==> config.mk <==
export PLATFORM = ihp-sg13g2
export DESIGN_NAME = fir_tap_sequencer
export DESIGN_NICKNAME = d
export VERILOG_FILES = /design/src/rtl/fir_tap_sequencer.sv
export SDC_FILE = /design/constraint.sdc
export NUM_CORES = 1
export LEC_CHECK = 0
export BUFFER_PORTS_ARGS = -buffer_cell sg13g2_buf_4
export CAP_MARGIN = 20
export CORE_MARGIN = 30
export CORE_UTILIZATION = 61
export CTS_CLUSTER_SIZE = 5
export DETAILED_ROUTE_END_ITERATION = 7
export PLACE_DENSITY = 0.84
export SYNTH_ARGS = -nofsm -noshare
export SYNTH_HDL_FRONTEND = slang
export SYNTH_SLANG_ARGS = --single-unit
==> constraint.sdc <==
create_clock -name clk -period 1.8 [get_ports clk]
set_input_delay 0 -clock clk [delete_from_list [all_inputs] [get_ports clk]]
set_output_delay 0 -clock clk [all_outputs]
set_load 0.01 [all_outputs]
==> src/rtl/fir_tap_sequencer.sv <==
// Time-multiplexed FIR sequencer: circular delay line, coefficient RAM and an
// accumulator around an external zero-latency signed multiplier.
module fir_tap_sequencer #(
    parameter int TAPS = 8,
    parameter int DW   = 8,
    parameter int AW   = 3,
    parameter int ACCW = 19
) (
    input  logic            clk,
    input  logic            rst,
    input  logic            in_valid,
    output logic            in_ready,
    input  logic [DW-1:0]   in_sample,
    input  logic            coef_we,
    input  logic [AW-1:0]   coef_addr,
    input  logic [DW-1:0]   coef_data,
    output logic [DW-1:0]   mult_md,
    output logic [DW-1:0]   mult_m,
    input  logic [2*DW-1:0] mult_p,
    output logic            out_valid,
    input  logic            out_ready,
    output logic [ACCW-1:0] out_data,
    output logic            busy
);

    localparam logic [1:0] S_IDLE = 2'd0;
    localparam logic [1:0] S_MAC  = 2'd1;
    localparam logic [1:0] S_OUT  = 2'd2;

    logic [1:0]             state;
    logic [AW-1:0]          k;
    logic [AW-1:0]          wp;
    logic [AW-1:0]          rd_idx;
    logic signed [DW-1:0]   dline [TAPS];
    logic signed [DW-1:0]   coef  [TAPS];
    logic signed [ACCW-1:0] acc;
    logic signed [ACCW-1:0] prod_ext;
    logic signed [ACCW-1:0] sum;

    assign in_ready = (state == S_IDLE);
    assign busy     = (state != S_IDLE);

    // x[k] lives k slots behind the write pointer; AW-bit wrap gives mod TAPS.
    assign rd_idx   = wp - k;
    assign prod_ext = ACCW'($signed(mult_p));
    assign sum      = ((k == '0) ? '0 : acc) + prod_ext;

    always_comb begin
        mult_md = '0;
        mult_m  = '0;
        if (state == S_MAC) begin
            mult_md = dline[rd_idx];
            mult_m  = coef[k];
        end
    end

    always_ff @(posedge clk) begin
        if (rst) begin
            state     <= S_IDLE;
            out_valid <= 1'b0;
            out_data  <= '0;
            acc       <= '0;
            k         <= '0;
            wp        <= '0;
            for (int unsigned i = 0; i < TAPS; i++) begin
                dline[i] <= '0;
                coef[i]  <= '0;
            end
        end else begin
            case (state)
                S_IDLE: begin
                    if (coef_we) begin
                        coef[coef_addr] <= coef_data;
                    end
                    if (in_valid) begin
                        dline[wp + AW'(1)] <= in_sample;
                        wp                 <= wp + AW'(1);
                        k                  <= '0;
                        state              <= S_MAC;
                    end
                end
                S_MAC: begin
                    acc <= sum;
                    k   <= k + AW'(1);
                    if (k == AW'(TAPS - 1)) begin
                        out_data  <= sum;
                        out_valid <= 1'b1;
                        state     <= S_OUT;
                    end
                end
                S_OUT: begin
                    if (out_valid && out_ready) begin
                        out_valid <= 1'b0;
                        state     <= S_IDLE;
                    end
                end
                default: state <= S_IDLE;
            endcase
        end
    end

endmodule

==> metrics.txt, run 1 <==
status finished, violations left; failing checks fanout limit; HP Class in -> reg; number of nets still failing antenna checks after routing 0; Rows 46; final RePlAce weighted congestion 0.525; Crit Path Max Fanout 6; Mapped Cells 1135; minimum clock period 1.76 ns; Least-Margin Pin Slew 0.401 ns; WL Metal4 2160 um; average size of a mapped cell 16.4 um^2; Root Buffer buf_8; headroom to the max-slew limit 0.840; Leak 600 nW; DR iter-0 viols 604; total wire length 39000 um; largest net degree at the start of global routing 17; clk sink count 178; cells on worst reg2reg path 9; post-synth top area share 0.470; Final Instance Count excl. Fillers 1487; Num CTS Buffers 49; via count 8845; num tapcells 0; Tcrit/Tclk final 0.979; total global routing overflow 0; CP arrival 2.01 ns; dominant synthesized flop cell dfrbpq_1; Post-synth top cells 200 x nand2_1, 178 x dfrbpq_1, 107 x o21ai_1; peak supply drop 0.00919 V; unrepaired setup endpoints after global routing true; post-placement cell area 0.0209 mm^2; gr usage total 0.0937; cell area after layout 0.0233 mm^2; final hold vios 0; DR WL/cell 26.3 um; synth warn 1; area grow syn2layout 25.3%; Port Buf Inserts 77; Pwr Density 446 mW/mm^2; Distinct cells, synth 33; Initial Util 0.615; final setup fails 0; CORE AREA 0.0302 mm^2; vias in the first global route 8839; Hold Path Stages 4; CTS tree done; antenna diode count 0; clock tree buffer depth 3; worst-skew pair later-pin latency 0.38 ns; sequential area share after synthesis 0.470; final net count 1515; reg2reg setup slack 0.04 ns; worst min-delay path startpoint mult_p[15]; Yosys top cell by area dfrbpq_1; critical path class reg -> reg; Metal3 wire length 15700 um; Worst EP required 2.04 ns; max-fanout violation count 1; DPL Wire Length 27600 um; H-Tree Depth 5; dpl cells 1383; drt pass-1 iters 5; first-pass GRT wire length 60400 um; Die H 234 um; Final Slew Violations 0; top area cells in the synthesized netlist dfrbpq_1 47%, nand2_1 7.8%, mux2_1 6.6%, mux4_1 6.6%, o21ai_1 5.2%; CTS clk-pin slew, worst paths 0.03 ns; Synth Cell Area 0.0186 mm^2; Die ar. 0.0550 mm^2; FF-to-FF End acc[16]; chip width 234 um; top-count cell post-synth nand2_1; Max-cap violations 0; I/O Pins 78; pre-CTS worst setup slack -0.0125 ns; wl on Metal2 21100 um; Clock Skews 0.0147 ns; worst r2r src acc[11]; hold worst-path end out_data[16]; #FFs+latches synth 178; critical path launch point type flop; DRC 0; setup ws final 0.0382 ns; Fmax 568 MHz; initial antenna violation count 0; Worst setup EP type flop; via/cell ratio 5.95; share of cells above drive strength 1 0.110
==> routing by layer <==
metal / track usage / part of all wire / up-vias
Metal4: 0.00446 / 0.055 / 8
Metal1: - / - / 4509
Metal3: 0.134 / 0.40 / 352
Metal5: 0 / 0.0016 / -
Metal2: 0.249 / 0.54 / 3976
==> area by class of cell <==
type / instances / area [um^2]
Multi-Input combinational cell: 810 / 8850
Tie cell: 178 / 1290
Inverter: 23 / 127
Clock buffer: 49 / 1500
Fill cell: 1237 / 6950
Timing Repair Buffer: 235 / 2690
Sequential cell: 178 / 8730
Clock inverter: 14 / 76.2
==> power breakdown <==
| group | switching [mW] | internal (mW) |
|---|---|---|
| clock network | 1.31 | 2.66 |
| registers | 0.0535 | 5.47 |
| logic | 0.452 | 0.424 |
| total | 1.82 | 8.56 |
==> worst max-delay path, stage by stage (launching register included) <==
cell and delay [ns]:
dfrbpq_1 0.24, nor2b_1 0.16, a22oi_1 0.10, o21ai_1 0.14, and3_1 0.21, a21oi_2 0.09, nor4_2 0.25, mux2_2 0.24
o21ai_1 0.11, a221oi_1 0.10
==> timing repair <==
item / 4_1_cts / 5_1_grt
gates resized for setup: 10 / 21
endpoints found under the hold margin: 152 / 0
pin swaps: 2 / 6
endpoints found under the setup margin: 10 / 24
setup buffers: 7 / 3
hold buffers: 32 / 0
==> placed cells by master, fill, tap and decap left out, types with 2 or more instances in the layout <==
cell type / count
a21oi_1: 63
nand4_1: 6
dlygate4sd3_1: 32
dfrbpq_1: 172
a22oi_1: 17
nor3_1: 30
mux2_1: 68
xor2_1: 9
nor2b_1: 73
and3_1: 3
nor4_1: 3
inv_1: 36
buf_16: 16
or2_1: 8
tiehi: 178
nand3b_1: 2
a221oi_1: 5
a21oi_2: 7
nand3_1: 18
buf_8: 39
nand2b_1: 23
buf_4: 80
a21o_1: 7
dfrbpq_2: 6
o21ai_1: 107
buf_1: 111
nor2_1: 74
mux4_1: 32
or3_1: 3
nor4_2: 3
and2_1: 15
nor3_2: 4
buf_2: 6
xnor2_1: 28
nand2_1: 199
==> cells by family (layout without fill, tap and decap cells) <==
logic type,Yosys count,after routing,share of synthesized area
compound gates,206,206,0.106
xor+xnor,37,37,0.0289
buf+inv,146,321,0.0577
flops,178,178,0.470
mux,101,101,0.133
other cells,1,178,0.000391
simple gates,466,466,0.205
==> worst max path at each step <==
| stage | from | to | slack (ns) | depth (start not counted) |
|---|---|---|---|---|
| final | acc[11] | acc[16] | 0.04 | 9 |
| after global routing | acc[11] | acc[16] | -0.05 | 9 |
| after CTS | k[1] | mult_md[6] | 0.01 | 10 |
| after detailed placement | acc[0] | out_data[5] | -0.01 | 10 |
| after global placement | acc[0] | acc[5] | 0.06 | 10 |
| after floorplan | k[0] | acc[16] | 0.16 | 12 |
==> registers in the layout (all words and copies together), names as in the netlist, named ones only <==
signal	count
coef	64
dline	64
acc	19
out_data	19
k	3
wp	3
state	2
out_valid	1
==> stage by stage <==
| step | util | hold WS, ns | setup TNS, ns | power (mW) |
|---|---|---|---|---|
| final | 0.770 | 0.0420 | 0 | 10.4 |
| after global routing | 0.770 | 0.0200 | -0.141 | 10.6 |
| after CTS | 0.765 | 0.0108 | 0 | 10.3 |
| after detailed placement | 0.693 | 0.194 | -0.0233 | 6.34 |
| after global placement | 0.693 | 0.187 | 0 | 6.32 |
| after floorplan | - | 0.128 | 0 | 6.15 |
Power figures use the tool's default switching activity.
==> inputs of run 2 (changes only) <==
- ABC_AREA: default -> 1
- CORE_UTILIZATION: 61 -> 60
- RECOVER_POWER: default -> 100
==> run 2 against run 1 <==
The run ends with fanout limit, setup timing unresolved; cell count grew 2.0%; sequential cell count is the same; clock-buffer cell count is the same; die area shrank 7.6%; synthesized area shrank 12%; global-route usage grew 0.30 points; clock skew shrank 0.0088 ns; cell area shrank 7.3%; combinational power grew 16%.
==> metrics.txt, run 2 <==
Crit Path Max Fanout 6 (unchanged); reg2reg setup slack -0.31 ns (-0.34 ns); Post-synth top cells 252 x o21ai_1, 178 x dfrbpq_1, 168 x nand2_1; Rows 43 (-6.5%); DR iter-0 viols 552 (-8.6%); average size of a mapped cell 15.3 um^2 (-6.7%); clk sink count 178 (unchanged); Root Buffer buf_8; Yosys top cell by area dfrbpq_1; commonest non-fill, non-tap cell in the layout o21ai_1; total wire length 37100 um (-4.9%); Die H 225 um (-3.9%); Mapped Cells 1076 (-5.2%); DRC 0 (unchanged); via/cell ratio 5.84 (-1.8%); top area cells in the synthesized netlist dfrbpq_1 53%, o21ai_1 14%, nand2_1 7.4%, a21oi_1 5.2%, inv_1 3.1%; Max-cap violations 0 (unchanged); Worst setup EP type flop; HP Class in -> reg; Final Slew Violations 0 (unchanged); unrepaired setup endpoints after global routing true; Clock Skews 0.00595 ns (-0.00876 ns); share of cells above drive strength 1 0.119 (+0.00910); antenna diode count 0 (unchanged); filler cell count 1038 (-16%); Worst path max stage delay 0.19 ns (-0.06 ns); status finished, violations left; most frequent cells in the layout 252 x o21ai_1, 178 x tiehi, 174 x dfrbpq_1; area grow syn2layout 31.4%; clock tree buffer depth 3 (unchanged); most used cell, CP nand2_2; final setup fails 26 (+26); DPL Wire Length 25400 um (-8.1%); Num CTS Buffers 49 (unchanged); minimum clock period 2.11 ns (+0.344 ns); chip width 225 um (-3.9%); CP arrival 2.34 ns (+0.33 ns); post-synth top area share 0.531 (+0.0615); Pwr Density 486 mW/mm^2 (+9.1%); final net count 1544 (+1.9%); DR WL/cell 24.5 um (-6.7%); num tapcells 0 (unchanged); via count 8852 (+0.079%); worst-skew pair later-pin latency 0.37 ns (about the same); Leak 495 nW (-17%); number of nets still failing antenna checks after routing 0 (unchanged); Fin Setup TNS -4.37 ns (-4.37 ns); #FFs+latches synth 178 (unchanged); Final Power 10.5 mW (+1.1%); vias in the first global route 8780 (-0.67%); headroom to the max-slew limit 0.810 (-0.0302); final RePlAce weighted congestion 0.535 (+2.0%); dominant synthesized flop cell dfrbpq_1; gr usage total 0.0967 (+0.00302); Die ar. 0.0508 mm^2 (-7.6%); peak supply drop 0.0240 V (+160%); multi-input gate area in the final layout 0.00685 mm^2 (-23%); critical path class reg -> reg; critical path launch point type flop; first-pass GRT wire length 57900 um (-4.2%); Fmax 475 MHz (-16%); Distinct cells, synth 28 (-15%); failing checks fanout limit, setup timing; Synth Cell Area 0.0164 mm^2 (-12%); Tcrit/Tclk final 1.17 (+0.191); Least-Margin Pin Slew 0.477 ns (+0.0758 ns); drt pass-1 iters 4 (-1); Storage cell area 0.00873 mm^2 (about the same); initial antenna violation count 0 (unchanged); largest net degree at the start of global routing 17 (unchanged); Port Buf Inserts 77 (unchanged); Worst EP required 2.04 ns (about the same); Slowest cell on crit path dfrbpq_2; CORE AREA 0.0268 mm^2 (-11%); top-count cell post-synth o21ai_1; CTS tree done; sequential area share after synthesis 0.531 (+0.0615); setup ws final -0.305 ns (-0.344 ns); Initial Util 0.612 (-0.00290); I/O Pins 78 (unchanged); total global routing overflow 0 (unchanged); max-fanout violation count 1 (unchanged); registers with the highest flip-flop counts coef x64, dline x64; CTS clk-pin slew, worst paths 0.03 ns (about the same); final hold vios 0 (unchanged); synth warn 1 (unchanged); H-Tree Depth 5 (unchanged)
-- run 2: cell count changes in the layout (fill, tap and decap cells not counted), sizes merged, moves of 10 or more --
cell,previous run,this run
o21ai,107,252
inv,37,107
mux2,69,8
nor2b,73,15
mux4,32,0
nand2b,23,53
a21oi,70,97
buf,252,277
nor3,34,11
dlygate4sd3,32,14
and2,15,0
xnor2,28,14
nand3,18,30
nor2,74,64
-- run 2: cells by family (layout without fill, tap and decap cells) --
| logic type | count (synthesis) | count (layout) | share of synthesized area |
|---|---|---|---|
| and+or+nand+nor | 368 | 368 | 0.182 |
| other | 1 | 178 | 0.000442 |
| AOI/OAI and AO/OA | 360 | 360 | 0.202 |
| DFF | 178 | 178 | 0.531 |
| xor gates and xnor gates | 22 | 22 | 0.0195 |
| buffers and inverters | 139 | 402 | 0.0568 |
| muxes | 8 | 8 | 0.00884 |
-- run 2: metal layers --
layer,part of all wire,vias up,wire length [um],track usage
Metal4,0.076,0,2840,0.00769
Metal3,0.41,415,15100,0.141
Metal2,0.52,4011,19200,0.251
Metal1,-,4426,-,-
Metal5,0,-,0,0
-- run 2: repair_timing --
action	CTS	global route
pin swaps	14	28
resized for setup	36	31
endpoints found under the setup margin	20	40
hold buffers	14	0
cloned	0	0
endpoints found under the hold margin	63	0
setup buffers	79	18
-- run 2: critical path, delay by kind of cell, from the launching register on --
kind                   cells  cell delay, ns
AO/OA/AOI/OAI              3            0.26
XOR/XNOR                   1            0.12
flip-flops                 1            0.19
AND/OR/NAND/NOR           22            1.20
buffers and inverters      2            0.19
-- run 2: layout make-up --
type,instances,share of cell area
clock inverters,14,0.00353
flip-flops and latches,178,0.405
multi-input cells,758,0.318
inverters,93,0.0243
clock buffers,49,0.0697
repair buffers,246,0.120
tie cells,178,0.0599
-- run 2: where the power goes --
group / switching, mW / internal [mW] / total (mW)
Combinational: 0.617 / 0.399 / 1.02
Sequential: 0.0452 / 5.49 / 5.54
Clock: 1.28 / 2.66 / 3.94
Total: 1.94 / 8.55 / 10.5
-- run 2: stage by stage --
| stage | setup WS (ns) | area (um^2) | utilization | cells | hold slack, ns |
|---|---|---|---|---|---|
| 6_report | -0.305 | 21600 | 0.804 | 1516 | 0.0155 |
| 4_1_cts | -0.129 | 21700 | 0.809 | 1536 | 0.00240 |
| 3_5_place_dp | -0.182 | 19100 | 0.713 | 1382 | 0.244 |
| 2_1_floorplan | -0.112 | 17700 | - | 1253 | 0.168 |
| 5_1_grt | -0.471 | 21600 | 0.804 | 1516 | 0.0139 |
| 3_3_place_gp | -0.0955 | 19100 | 0.713 | 1382 | 0.244 |
-- run 2: final timing paths --
path | from | to | cells past startpoint
setup reg to reg | k[1] | out_data[18] | 28
hold reg to reg | dline[1][7] | dline[1][7] | 2
hold / removal | in_sample[2] | dline[2][2] | 3
setup / recovery | k[1] | out_data[18] | 28
==> inputs of run 3 (changes only) <==
==> constraint.sdc (replaced) <==
create_clock -name clk -period 1.8 [get_ports clk]
set_input_delay 0.27 -clock clk [delete_from_list [all_inputs] [get_ports clk]]
set_output_delay 0.27 -clock clk [all_outputs]
set_load 0.01 [all_outputs]
==> run 3 against run 2 <==
The flow still finishes with violations (fanout limit, setup timing); critical endpoint is now out_data[17]; sequential power barely moved; via count grew 4.7%; cell area rose by 0.69%; fmax is 4.4% lower; worst hold slack gained 0.14 ns; cell count is 0.92% higher; sequential share of layout area decreased by 0.27 points; first-iteration DRC count up 36%.
==> metrics.txt, run 3 (synthesized netlist as in run 2, its figures left out) <==
largest net degree at the start of global routing 17 (unchanged); Leak 492 nW (-0.66%); Port Buf Inserts 77 (unchanged); CORE AREA 0.0268 mm^2 (unchanged); Least-Margin Pin Slew 0.437 ns (-0.0406 ns); DPL Wire Length 25400 um (about the same); Root Buffer buf_8; Initial Util 0.612 (unchanged); most used cell, CP nand2_2; minimum clock period 2.20 ns (+0.0969 ns); Crit Path Max Fanout 6 (unchanged); Fmax 454 MHz (-4.4%); number of nets still failing antenna checks after routing 0 (unchanged); Worst EP required 2.06 ns (+0.02 ns); registers with the highest flip-flop counts coef x64, dline x64; Clock Skews 0.00853 ns (+0.00258 ns); clk sink count 178 (unchanged); CTS tree done; drt pass-1 iters 5 (+1); CP delay by family, top simple AND/OR/NAND/NOR gates; Final Power 10.6 mW (+0.91%); final net count 1558 (+0.91%); H-Tree Depth 5 (unchanged); pre-CTS worst setup slack -0.227 ns (-0.0449 ns); vias in the first global route 8750 (-0.34%); total wire length 39300 um (+5.9%); I/O Pins 78 (unchanged); clock tree buffer depth 3 (unchanged); headroom to the max-slew limit 0.826 (+0.0162); DR iter-0 viols 752 (+36%); status finished, violations left; share of cells above drive strength 1 0.131 (+0.0113); final hold vios 0 (unchanged); max-fanout violation count 1 (unchanged); first-pass GRT wire length 57900 um (about the same); critical path class reg -> reg; Final Util 0.809 (+0.00554); num tapcells 0 (unchanged); final RePlAce weighted congestion 0.533 (-0.43%); Max-cap violations 0 (unchanged); Final Slew Violations 0 (unchanged); DRC 0 (unchanged); Final Instance Count excl. Fillers 1530 (+0.92%); Die H 225 um (unchanged); Fin Setup TNS -7.96 ns (-3.58 ns); final setup fails 36 (+38%); most frequent cells in the layout 252 x o21ai_1, 178 x tiehi, 173 x dfrbpq_1; Num CTS Buffers 49 (unchanged); Slowest cell on crit path dfrbpq_2; Rows 43 (unchanged); peak supply drop 0.00780 V (-68%); dpl cells 1398 (+1.2%); Pwr Density 487 mW/mm^2 (+0.22%); chip width 225 um (unchanged); critical path launch point type flop; hold_buf cts 0 (-14); area grow syn2layout 32.3%; commonest non-fill, non-tap cell in the layout o21ai_1; antenna diode count 0 (unchanged); gr usage total 0.0963 (-0.000358); initial antenna violation count 0 (unchanged); via/cell ratio 6.05 (+3.7%); Tcrit/Tclk final 1.22 (+0.0538); CP arrival 2.46 ns (+0.12 ns); worst-skew pair later-pin latency 0.38 ns (about the same); Worst path max stage delay 0.20 ns (about the same); DR WL/cell 25.7 um (+4.9%); total global routing overflow 0 (unchanged); CTS clk-pin slew, worst paths 0.03 ns (about the same); Worst setup EP type flop; failing checks fanout limit, setup timing; CP Buf/Inv Count 1 (-1); HP Class in -> reg; setup ws final -0.402 ns (-0.0969 ns); unrepaired setup endpoints after global routing true; Die ar. 0.0508 mm^2 (unchanged); via count 9264 (+4.7%)
==> run 3: through the flow <==
| step | hold slack [ns] | cell area, um^2 |
|---|---|---|
| after global routing | 0.150 | 21700 |
| after floorplan | 0.266 | 17700 |
| after detailed placement | 0.279 | 19300 |
| after global placement | 0.275 | 19300 |
| final | 0.152 | 21700 |
| after CTS | 0.142 | 21700 |
==> run 3: worst min-delay path: cells and delay by family <==
| kind | cells | cell delay (ns) |
|---|---|---|
| buf+inv | 1 | 0.07 |
| compound gates | 2 | 0.15 |
==> run 3: path summary, 6_finish.rpt <==
path	from	endpoint	slack, ns	cells after the start
max	k[1]	out_data[17]	-0.40	26
min	out_ready	state[1]	0.15	3
max reg2reg	k[1]	out_data[17]	-0.40	26
min reg2reg	coef[0][0]	coef[0][0]	0.29	2
==> run 3: where the power goes <==
part	switching (mW)	internal, mW
Sequential	0.0451	5.49
Clock	1.31	2.66
Combinational	0.647	0.429
==> run 3: per-layer routing <==
metal | vias up | GRT usage | routed length, um
Metal4 | 4 | 0.00794 | 3970
Metal1 | 4442 | - | -
Metal3 | 566 | 0.140 | 15800
Metal2 | 4252 | 0.250 | 19600
Metal5 | - | 0 | 18
==> run 3: what timing repair did <==
item                       4_1_cts  5_1_grt
pin swaps                       22       16
gates resized for setup         40       41
setup buffers                   74       53
setup endpoints to repair       21       51
==> run 3: final cells by class <==
type                       instances  area [um^2]
multi-input combinational        758         6890
clock buffer                      49         1500
clock inverter                    14         76.2
fill                            1003         5120
inverter                          93          523
timing repair buffer             260         2710
tie                              178         1290
sequential                       178         8730
